<file path="src/rtl/reg_scoreboard_pkg.sv">
// Shared types and sizing for the pending-write scoreboard.
package reg_scoreboard_pkg;

  localparam int SB_CNT_W        = 2;
  localparam int SB_MAX_INFLIGHT = 4;
  localparam int SB_NUM_REGS     = 32;

  typedef logic [SB_CNT_W-1:0] sb_cnt_t;

  typedef struct packed {
    logic       valid;
    logic       we;
    logic [4:0] rd;
  } sb_issue_t;

  // Writes to x0, or non-writing instructions, never occupy a counter.
  function automatic logic sb_is_tracked(input sb_issue_t i);
    return i.we && (i.rd != 5'd0);
  endfunction

endpackage

</file>
<file path="src/rtl/reg_pend_counter.sv">
// Saturating up/down pending-write counter for one architectural register.
module reg_pend_counter #(
  parameter int CNT_W = 2
) (
  input  logic clk,
  input  logic rst_n,
  input  logic inc_i,
  input  logic dec_i,
  output logic nonzero_o,
  output logic at_max_o,
  output logic unf_o
);

  logic [CNT_W-1:0] cnt_q, cnt_d;
  logic             do_inc, do_dec;

  assign nonzero_o = |cnt_q;
  assign at_max_o  = &cnt_q;
  assign do_inc    = inc_i & ~at_max_o;
  assign do_dec    = dec_i & nonzero_o;
  assign unf_o     = dec_i & ~nonzero_o;

  // Simultaneous inc and dec cancel out.
  always_comb begin
    cnt_d = cnt_q;
    case ({do_inc, do_dec})
      2'b10:   cnt_d = cnt_q + CNT_W'(1);
      2'b01:   cnt_d = cnt_q - CNT_W'(1);
      default: cnt_d = cnt_q;
    endcase
  end

  always_ff @(posedge clk or negedge rst_n) begin
    if (!rst_n) cnt_q <= '0;
    else        cnt_q <= cnt_d;
  end

endmodule

</file>
<file path="src/rtl/reg_scoreboard.sv">
// Per-register pending-write scoreboard: issue marks rd pending, WB commit
// clears it, decode queries rs1/rs2 to stall on outstanding writes.
module reg_scoreboard
  import reg_scoreboard_pkg::*;
#(
  parameter int CNT_W        = SB_CNT_W,
  parameter int MAX_INFLIGHT = SB_MAX_INFLIGHT,
  localparam int IW          = $clog2(MAX_INFLIGHT + 1)
) (
  input  logic          clk,
  input  logic          rst_n,
  input  logic          issue_valid,
  input  logic          issue_we,
  input  logic [4:0]    issue_rd,
  output logic          issue_ready,
  input  logic          commit_valid,
  input  logic [4:0]    commit_rd,
  input  logic [4:0]    rs1_s,
  input  logic [4:0]    rs2_s,
  output logic          rs1_busy,
  output logic          rs2_busy,
  output logic          sb_stall,
  output logic          full,
  output logic [IW-1:0] inflight,
  output logic          underflow_err
);

  sb_issue_t                  iss;
  logic [SB_NUM_REGS-1:0]     nonzero, at_max, unf;
  logic                       untracked, tracked, commit_ok;
  logic [IW-1:0]              inflight_q, inflight_d;
  logic                       err_q, err_d;

  assign iss = '{valid: issue_valid, we: issue_we, rd: issue_rd};

  // x0 has no counter; its status bits are constant.
  assign nonzero[0] = 1'b0;
  assign at_max[0]  = 1'b0;
  assign unf[0]     = 1'b0;

  for (genvar r = 1; r < SB_NUM_REGS; r++) begin : g_reg
    reg_pend_counter #(.CNT_W(CNT_W)) u_cnt (
      .clk       (clk),
      .rst_n     (rst_n),
      .inc_i     (tracked && (iss.rd == 5'(r))),
      .dec_i     (commit_valid && (commit_rd == 5'(r))),
      .nonzero_o (nonzero[r]),
      .at_max_o  (at_max[r]),
      .unf_o     (unf[r])
    );
  end

  assign full        = (inflight_q == IW'(MAX_INFLIGHT));
  assign untracked   = ~sb_is_tracked(iss);
  assign issue_ready = ~full & (untracked | ~at_max[iss.rd]);
  assign tracked     = iss.valid & issue_ready & ~untracked;
  assign commit_ok   = commit_valid & nonzero[commit_rd];

  // Busy reads only registered counters; a same-cycle commit is covered by WB forwarding.
  assign rs1_busy      = nonzero[rs1_s];
  assign rs2_busy      = nonzero[rs2_s];
  assign sb_stall      = rs1_busy | rs2_busy;
  assign inflight      = inflight_q;
  assign underflow_err = err_q;

  always_comb begin
    inflight_d = inflight_q;
    if (tracked && !commit_ok)      inflight_d = inflight_q + IW'(1);
    else if (!tracked && commit_ok) inflight_d = inflight_q - IW'(1);
  end

  assign err_d = err_q | (|unf);

  always_ff @(posedge clk or negedge rst_n) begin
    if (!rst_n) begin
      inflight_q <= '0;
      err_q      <= 1'b0;
    end else begin
      inflight_q <= inflight_d;
      err_q      <= err_d;
    end
  end

endmodule

</file>
<file path="config.mk">
export PLATFORM = asap7
export DESIGN_NAME = reg_scoreboard
export DESIGN_NICKNAME = d
export VERILOG_FILES = /design/src/rtl/reg_scoreboard_pkg.sv /design/src/rtl/reg_pend_counter.sv /design/src/rtl/reg_scoreboard.sv
export SDC_FILE = /design/constraint.sdc
export NUM_CORES = 1
export LEC_CHECK = 0
export BUFFER_PORTS_ARGS = -buffer_cell BUFx2_ASAP7_75t_R
export CORE_MARGIN = 1.5
export CORE_UTILIZATION = 42
export CORNER = WC
export DETAILED_ROUTE_END_ITERATION = 16
export GPL_TIMING_DRIVEN = 0
export PLACE_DENSITY = 0.7
export SLEW_MARGIN = 20
export SYNTH_ARGS = -nofsm -noshare
export SYNTH_HDL_FRONTEND = slang
export SYNTH_HIERARCHICAL = 1
export SYNTH_MINIMUM_KEEP_SIZE = 0
export SYNTH_SLANG_ARGS = --single-unit
</file>
<file path="constraint.sdc">
# times in ps, capacitances in fF
create_clock -name clk -period 780 [get_ports clk]
set_input_delay 0 -clock clk [delete_from_list [all_inputs] [get_ports clk]]
set_output_delay 0 -clock clk [all_outputs]
set_load 1 [all_outputs]
</file>
==> flow_summary.ini, run 1 <==
[yosys]
synth_top_cell_area_share = 0.2477
synth_area_um2 = 101.0
synth_top_area_cell = DFFASRHQNx1
synth.area.top_cells = DFFASRHQNx1 25%, AND3x1 12%, NOR2x1 8.7%
ys_seq_elements = 66
yosys_warnings = 63
seq_area_frac_synth = 0.2477
syn_inst = 937
avgSynthCellArea_um2 = 0.1078
ys_types = 33

[route]
drt_iter0_markers = 271
wl_um = 2429
wl_m3_um = 1132
antenna_left = 0
viasPerCell = 7.470
routed-wl-m4_um = 308
drc = 0
vias = 8464
wl_per_cell_um = 2.144
firstDrtPassIters = 4
m2_length_um = 948

[critical_path]
r2r_start = g_reg[26].u_cnt/cnt_q[1]
crit_start = g_reg[26].u_cnt/cnt_q[1]
crit_path_start_kind = flip-flop
r2r_slack_ps = 123
path_max_fanout = 6
cp-end-kind = flip-flop
required_ps = 848
worstSetupPathType = reg2reg
crit_arrival_ps = 726

[finish]
postLayoutCoreUtil = 0.4733
final_cell_mix = 135 x AND3x1, 116 x INVx1, 101 x NOR2x1, 90 x NAND2x1, 70 x OA21x2
instances_no_fill = 1133
n_antenna_cell = 0
final_nets = 1042
seqCellArea_um2 = 25.02
fillers = 1292
final_common_cell = AND3x1
layout-drive-gt1-share = 0.2733
multi_input_area_um2 = 65.17
syn_to_final_growth_pct = 9.426

[floorplanning]
start_util = 0.4325
dieArea_um2 = 342.5
pin_count = 34
die_h_um = 18.51
num_rows = 56
core_area_um2 = 233.5
die_w_um = 18.51

[flow_run]
drv_cap = 0

[grt]
grt_pass1_wl_um = 3712
grt_max_degree = 30
grtUsageTotal = 0.08397
grt_overflow = 0
first_global_vias = 7226

[timing]
rsz0062_at_grt = no
finalHoldViolations = 0
skew_ps = 8.230
min_period_ps = 657.5
max_slew_margin = 0.6467
maxSlewViolCount = 0
max_freq_mhz = 1521
finalCritPeriodShare = 0.8429
finalSetupViolCount = 0
fin_ws_ps = 122.5
fin_setup_tns_ps = 0
tightest_slew_ps = 113.1

[placed_design]
numPortBuffers = 28
finalWeightedCongestion = 0.5959
post-place-ws_ps = 126.2
dp_hpwl_um = 1881
dp.cells = 1113

[clocking]
cts_made_buffers = 9
htreeDepth = 3
path_clk_slew_ps = 41
worstSkewPairLatency_ps = 98
cts_tree = built
root_buffer = BUFx4
cts.path.max_buffers = 2
cts.sinks = 66
post-cts-setup-buffers = 0

[min_path]
hp-class = in2async

[pwr]
p_leak_nw = 1166
pwr_density_cell_nw_per_um2 = 2931
power.total_w = 0.0003239
ir_drop_v = 0.001250

[status]
outcome = complete, no violations
-- kinds of logic (layout without fill, tap and decap cells) --
group,Yosys count,after routing,synth area share
and+or+nand+nor,452,452,0.3974
AOI/OAI and AO/OA,211,211,0.2408
buffers and inverters,172,222,0.09311
DFF,66,66,0.2477
other,32,66,0.01386
xor gates and xnor gates,3,3,0.005053
adders and majority gates,1,1,0.002021
-- area by class of cell --
type                            count  area share
Clock inverter                      7    0.007652
Tie cell                           66     0.02612
Buffer                             25     0.02282
Clock buffer                        9    0.008311
Inverter                          147     0.06227
Multi-Input combinational cell    667      0.5897
Tap cell                          112     0.02955
Timing Repair Buffer               34     0.02718
Sequential cell                    66      0.2264
-- cells in the mapped netlist --
cell         number
OR3x1            49
OA33x2            2
DFFASRHQNx1      66
INVx1           116
NOR2x1          101
OR4x1             9
AO21x1           48
AND4x1           14
OAI21x1           1
OA211x2          51
NAND2x1          90
BUFx3             4
AND4x2            1
AOI211x1         31
AO31x2            1
AOI21x1           2
AND2x2           42
OR2x2             3
AOI221x1          2
BUFx12f           3
FAx1              1
AO32x1            1
OR5x1             6
TIEHIx1          32
AO21x2            2
BUFx6f            1
XNOR2x1           2
OA21x2           70
AND5x1            2
BUFx2            17
XNOR2x2           1
INVx2            31
AND3x1          135
-- repair_timing --
action | in CTS | in global routing
hold buffers | 4 | 0
hold endpoints to repair | 66 | 0
resized for setup | 0 | 0
setup endpoints to repair | 0 | 0
-- critical path: stages, from the launching register on --
cell         delay (ps)
DFFASRHQNx1         131
NAND2x1              69
NAND2x1              21
OA211x2              56
AO21x1               35
OR5x1                77
AO31x2               41
AND2x2               38
FAx1                 43
AND3x1               51
AO21x1               30
XNOR2x1              33
-- flip-flops by register name, summed over array words and instances (netlist names) --
| register | cells |
|---|---|
| inflight | 3 |
| underflow_err | 1 |
| g.u_cnt/cnt_q | 62 |
-- final timing paths --
check	end	depth (start not counted)
hold / removal	inflight[2]	5
hold reg to reg	inflight[2]	1
setup / recovery	inflight[2]	11
setup reg to reg	inflight[2]	11
min in group clk	inflight[2]	6
max in group asynchronous	g_reg[8].u_cnt/cnt_q[0]	6
-- per-layer routing --
metal,GRT usage,up-vias,part of all wire
M3,0.1587,554,0.47
M4,0.02731,36,0.13
M1,-,3259,-
M2,0.2097,4613,0.39
M6,0,0,0.00041
M7,0,-,0
M5,0.01400,2,0.016
-- stage by stage --
| stage | hold WS [ps] | instance area (um^2) |
|---|---|---|
| CTS | 1.136 | 110.5 |
| finish | 1.585 | 110.5 |
| floorplan | -28.25 | 102.5 |
| global route | 3.977 | 110.5 |
| global placement | 81.45 | 107.8 |
| detailed placement | 12.04 | 108.5 |
-- power by group --
group / switching, W / internal [W] / total (W)
logic: 0.0000804 / 0.0000676 / 0.000149
clock network: 0.0000346 / 0.0000202 / 0.0000548
registers: 0.0000351 / 0.0000849 / 0.000120
total: 0.000150 / 0.000173 / 0.000324
Power figures use the tool's default switching activity.
==> inputs of run 2 (changes only) <==
PLACE_DENSITY = 0.72   (was 0.7)
clock period = 590 ps   (was 780 ps; I/O delays follow)
==> run 2 against run 1 <==
  * The run now ends with negative setup slack unresolved
  * Clock-buffer cell count is 4 higher
  * Wire length is 2.6% higher
  * Fmax is 8.1% higher
  * Sequential power is 22% higher
  * Global-route usage is 0.28 points higher
  * Non-clock buffer count is 56 higher
  * Clock power is 44% higher
  * Clock skew is 2.0 ps lower
  * Via count is 3.0% higher
  * Largest cell class unchanged
==> flow_summary.ini, run 2 (synthesized netlist as in run 1, its figures left out) <==
[timing]
skew_ps = 6.243
rsz0062_at_grt = yes
fin_ws_ps = -18.24
maxSlewViolCount = 0
min_period_ps = 608.2
tightest_slew_ps = 109.5
finalSetupViolCount = 1
max_slew_margin = 0.6578
finalHoldViolations = 0
finalCritPeriodShare = 1.031
max_freq_mhz = 1644

[critical_path]
worstSetupPathType = reg2reg
path_max_fanout = 3
r2r_start = g_reg[26].u_cnt/cnt_q[1]
crit_start = g_reg[26].u_cnt/cnt_q[1]
slowest_stage = DFFASRHQNx1
path_buf_inv = 1
crit_family = compound AO/OA/AOI/OAI gates
required_ps = 651
crit_path_max_incr_delay_ps = 118
cp-end-kind = flip-flop
crit_path_start_kind = flip-flop
crit_arrival_ps = 670
path_cells = BUFx3 > NOR2x1 > NAND2x1 > OA211x2 > OA33x2 > AND4x2 > AO21x2 > AND2x4 > FAx1 > AND3x1 > AO21x1 > XNOR2x1

[grt]
m3_usage = 0.1745
first_global_vias = 7716
grt.m2_usage = 0.2068
grt_max_degree = 31
grt_busiest_layer = M2
grtUsageTotal = 0.08678
grt_overflow = 0
grt.m4_usage = 0.02493
grt_pass1_wl_um = 3863

[clocking]
cts.sinks = 66
cts_made_buffers = 9
cts_tree = built
htreeDepth = 3
cts.path.max_buffers = 2
path_clk_slew_ps = 34
worstSkewPairLatency_ps = 94
root_buffer = BUFx4

[floorplanning]
num_rows = 56
die_h_um = 18.51
pin_count = 34
die_w_um = 18.51
dieArea_um2 = 342.5
core_area_um2 = 233.5
start_util = 0.4325

[route]
wl_um = 2493
drc = 0
vias = 8719
m2_length_um = 923
wl_per_cell_um = 2.097
antenna_left = 0
firstDrtPassIters = 4
routed-wl-m4_um = 322
viasPerCell = 7.333
drt_iter0_markers = 230
wl_m3_um = 1209

[placed_design]
dp.cells = 1113
post-place-ws_ps = -49.44
postPlaceCellArea_um2 = 108.5
finalWeightedCongestion = 0.6211
dp_hpwl_um = 1889
numPortBuffers = 28

[finish]
fillers = 1273
final_common_cell = AND3x1
instances_no_fill = 1189
largest-register = g.u_cnt/cnt_q
layout-drive-gt1-share = 0.3194
syn_to_final_growth_pct = 14.03
largest_register_ffs = 62
final_cell_mix = 131 x AND3x1, 116 x INVx1, 101 x NOR2x1, 88 x NAND2x1, 88 x BUFx2
n_antenna_cell = 0
seqCellArea_um2 = 25.02
final_nets = 1098
fin_area_um2 = 115.2
multi_input_area_um2 = 65.45

[status]
violations = negative setup slack
outcome = finished with violations

[min_path]
hp-class = in2async

[pwr]
ir_drop_v = 0.001940
p_leak_nw = 1261
pwr_density_cell_nw_per_um2 = 3975

[flow_run]
drv_cap = 0
==> run 2: cell types whose count changed in the layout (fill, tap and decap cells not counted), moves of 2 or more <==
cell,delta
AND3x1,-4
NAND2x1,-2
AND4x2,+3
BUFx10,+2
NAND2x2,+2
BUFx2,+40
BUFx3,+17
AND3x2,+4
AND4x1,-3
INVx5,-2
==> run 2: worst paths after layout <==
path	to	slack [ps]	cells after the start
max	inflight[2]	-18	12
min	g_reg[30].u_cnt/cnt_q[1]	8	5
max reg2reg	inflight[2]	-18	12
min reg2reg	inflight[2]	94	1
max in group asynchronous	g_reg[13].u_cnt/cnt_q[1]	480	6
min in group clk	inflight[2]	18	6
==> run 2: power by group <==
part	internal (W)	total [W]	leakage [nW]	switching (W)
sequential	0.000112	0.000146	142	0.0000337
clock	0.0000400	0.0000790	31.1	0.0000390
combinational	0.000106	0.000233	1090	0.000125
total	0.000258	0.000458	1260	0.000198
==> run 2: stage by stage <==
step                hold WS (ps)  TNS, ps    util   power, W
finish                     7.892   -18.24  0.4932  0.0004577
global route               5.838   -29.59  0.4932  0.0004754
CTS                        6.682   -18.66  0.4908  0.0004546
detailed placement         11.26   -49.44  0.4647  0.0003556
global placement           80.37   -45.16  0.4619  0.0003518
floorplan                 -28.25   -7.098       -  0.0003158
==> run 2: worst reg2reg max path, stage delays in order, from the launching register on <==
cell and delay, ps:
DFFASRHQNx1 118, BUFx3 44, NOR2x1 17, NAND2x1 13, OA211x2 52, OA33x2 67, AND4x2 34, AO21x2 46
AND2x4 34, FAx1 43, AND3x1 46, AO21x1 30, XNOR2x1 33
==> run 2: layout make-up <==
cell class | count | area share
Timing Repair Buffer | 90 | 0.06355
Tap cell | 112 | 0.02836
Sequential cell | 66 | 0.2172
Buffer | 25 | 0.02203
Inverter | 147 | 0.05975
Clock inverter | 3 | 0.002026
Tie cell | 66 | 0.02507
Multi-Input combinational cell | 667 | 0.5683
Clock buffer | 13 | 0.01367
==> run 2: routing by layer <==
metal,up-vias,part of all wire
M1,3372,-
M2,4710,0.37
M3,593,0.48
M4,44,0.13
M5,0,0.015
M6,0,0
M7,-,0
==> run 2: what timing repair did <==
action	CTS	global route
hold endpoints to repair	66	0
hold buffers	4	0
setup buffers	50	6
gates resized for setup	4	8
pin swaps	5	1
setup endpoints to repair	3	32
==> inputs of run 3 (changes only) <==
CELL_PAD_IN_SITES_DETAIL_PLACEMENT = 0   (was unset)
CELL_PAD_IN_SITES_GLOBAL_PLACEMENT = 2   (was unset)
CORE_UTILIZATION = 36   (was 42)
CTS_BUF_LIST = BUFx8_ASAP7_75t_R   (was unset)
PLACE_DENSITY = 0.89   (was 0.72)
==> run 3 against run 2 <==
  * The flow still finishes with violations (negative setup slack)
  * Critical path depth did not move
  * Non-clock buffer count rose by 5
  * Flip-flop and latch count did not move
  * Worst hold slack improved by 7.7 ps
  * Die area rose by 14%
  * Wire length rose by 5.2%
  * Global-route usage fell by 0.59 points
  * Clock skew fell by 1.2 ps
  * Clock power rose by 8.2%
  * Fmax rose by 1.2%
  * Via count barely moved
  * Critical endpoint unchanged
==> flow_summary.ini, run 3 (synthesized netlist as in run 1, its figures left out) <==
[grt]
grt_max_degree = 27
first_global_vias = 7751
grt_overflow = 0
grt_pass1_wl_um = 4028
grtUsageTotal = 0.08089

[finish]
n_antenna_cell = 0
layout-drive-gt1-share = 0.3189
postLayoutCoreUtil = 0.4227
fin_area_um2 = 116.2
final_nets = 1103
seqCellArea_um2 = 25.02
largest_register_ffs = 62
fillers = 1539
multi_input_area_um2 = 65.64
final_common_cell = AND3x1
final_cell_mix = 135 x AND3x1, 118 x INVx1, 101 x NOR2x1, 96 x BUFx2, 83 x NAND2x1
largest-register = g.u_cnt/cnt_q
syn_to_final_growth_pct = 15.03

[timing]
tightest_slew_ps = 185.0
max_freq_mhz = 1664
finalCritPeriodShare = 1.019
finalSetupViolCount = 1
rsz0062_at_grt = yes
fin_ws_ps = -11.06
max_slew_margin = 0.4218
finalHoldViolations = 0
skew_ps = 5.073
min_period_ps = 601.1
maxSlewViolCount = 0

[clocking]
worstSkewPairLatency_ps = 78
cts_tree = built
path_clk_slew_ps = 24
cts.path.max_buffers = 2
cts.sinks = 66
htreeDepth = 3
root_buffer = BUFx8
cts_made_buffers = 9

[route]
routed-wl-m4_um = 243
m2_length_um = 1090
viasPerCell = 7.244
wl_m3_um = 1257
antenna_left = 0
drc = 0
firstDrtPassIters = 4
wl_um = 2623
wl_per_cell_um = 2.179
drt_iter0_markers = 228
vias = 8722

[min_path]
hp-class = in2async

[placed_design]
dp_hpwl_um = 1992
finalWeightedCongestion = 0.5776
numPortBuffers = 28
postPlaceCellArea_um2 = 108.8
post-place-ws_ps = -47.60

[floorplanning]
die_w_um = 19.75
die_h_um = 19.75
core_area_um2 = 274.8
pin_count = 34
start_util = 0.3675
num_rows = 61
dieArea_um2 = 390.0

[status]
violations = negative setup slack
outcome = finished with violations

[critical_path]
r2r_cells = 12
path_buf_inv = 1
r2r_start = g_reg[10].u_cnt/cnt_q[1]
worstSetupPathType = reg2reg
crit_path_max_incr_delay_ps = 106
slowest_stage = DFFASRHQNx1
cp-end-kind = flip-flop
path_max_fanout = 3
r2r_slack_ps = -11
required_ps = 636
regToRegEndpoint = inflight[2]
crit_arrival_ps = 647
crit_family = compound AO/OA/AOI/OAI gates
crit_path_start_kind = flip-flop
path_cells = BUFx3 > NOR2x1 > NAND2x1 > OA211x2 > OR3x1 > AO21x1 > AO21x2 > AND2x4 > FAx1 > AND3x1 > AO21x1 > XNOR2x1
crit_top_cell = AO21x1

[pwr]
p_leak_nw = 1267
pwr_density_cell_nw_per_um2 = 4013
ir_drop_v = 0.002556

[flow_run]
drv_cap = 0
## run 3: how the worst max path moves through the flow
stage	from	to	slack, ps	cells past startpoint
after floorplan	g_reg[26].u_cnt/cnt_q[0]	inflight[2]	-7	11
after global placement	g_reg[26].u_cnt/cnt_q[0]	inflight[2]	-46	11
after global routing	g_reg[7].u_cnt/cnt_q[1]	inflight[2]	-21	12
after detailed placement	g_reg[26].u_cnt/cnt_q[0]	inflight[2]	-48	11
final	g_reg[10].u_cnt/cnt_q[1]	inflight[2]	-11	12
after CTS	g_reg[7].u_cnt/cnt_q[1]	inflight[2]	-12	12
## run 3: layout make-up
type                    count  share of cell area
multi-input cells         667              0.5650
flip-flops and latches     66              0.2154
repair buffers             95             0.06576
inverters                 147             0.05924
well taps                 122             0.03062
tie cells                  66             0.02485
plain buffers              25             0.02171
clock buffers               9             0.01355
clock inverters             7            0.003891
## run 3: through the flow
step                      cells  power (W)  setup TNS [ps]  hold slack (ps)
after floorplan             971  0.0003158          -7.098           -28.25
after global placement     1121  0.0003548          -51.47            80.38
after detailed placement   1123  0.0003566          -47.87            30.05
after CTS                  1202  0.0004663          -12.42            12.73
after global routing       1204  0.0004872          -21.43            15.02
final                      1204  0.0004662          -11.06            15.56
## run 3: power breakdown
group | total (W) | internal, W | switching, W
Sequential | 0.000148 | 0.000113 | 0.0000351
Clock | 0.0000855 | 0.0000435 | 0.0000420
Combinational | 0.000233 | 0.000107 | 0.000125
Total | 0.000466 | 0.000263 | 0.000202
## run 3: timing repair
item                                   4_1_cts  5_1_grt
setup buffers                               59        2
pin swaps                                    6        4
hold buffers                                 4        0
cloned                                       0        0
gates resized for setup                      7        0
setup endpoints to repair                    3       10
endpoints found under the hold margin       26        0
## run 3: layer usage
layer  vias up  track usage  part of all wire
M2        4830       0.2027              0.42
M6           0            0                 0
M1        3382            -                 -
M5           0      0.01212             0.012
M3         482       0.1609              0.48
M4          28      0.01671             0.093
M7           -            0                 0
## run 3: worst min-delay path, stage by stage
cell     delay, ps
BUFx2           19
BUFx2           23
BUFx2           23
BUFx4           34
BUFx16f         31
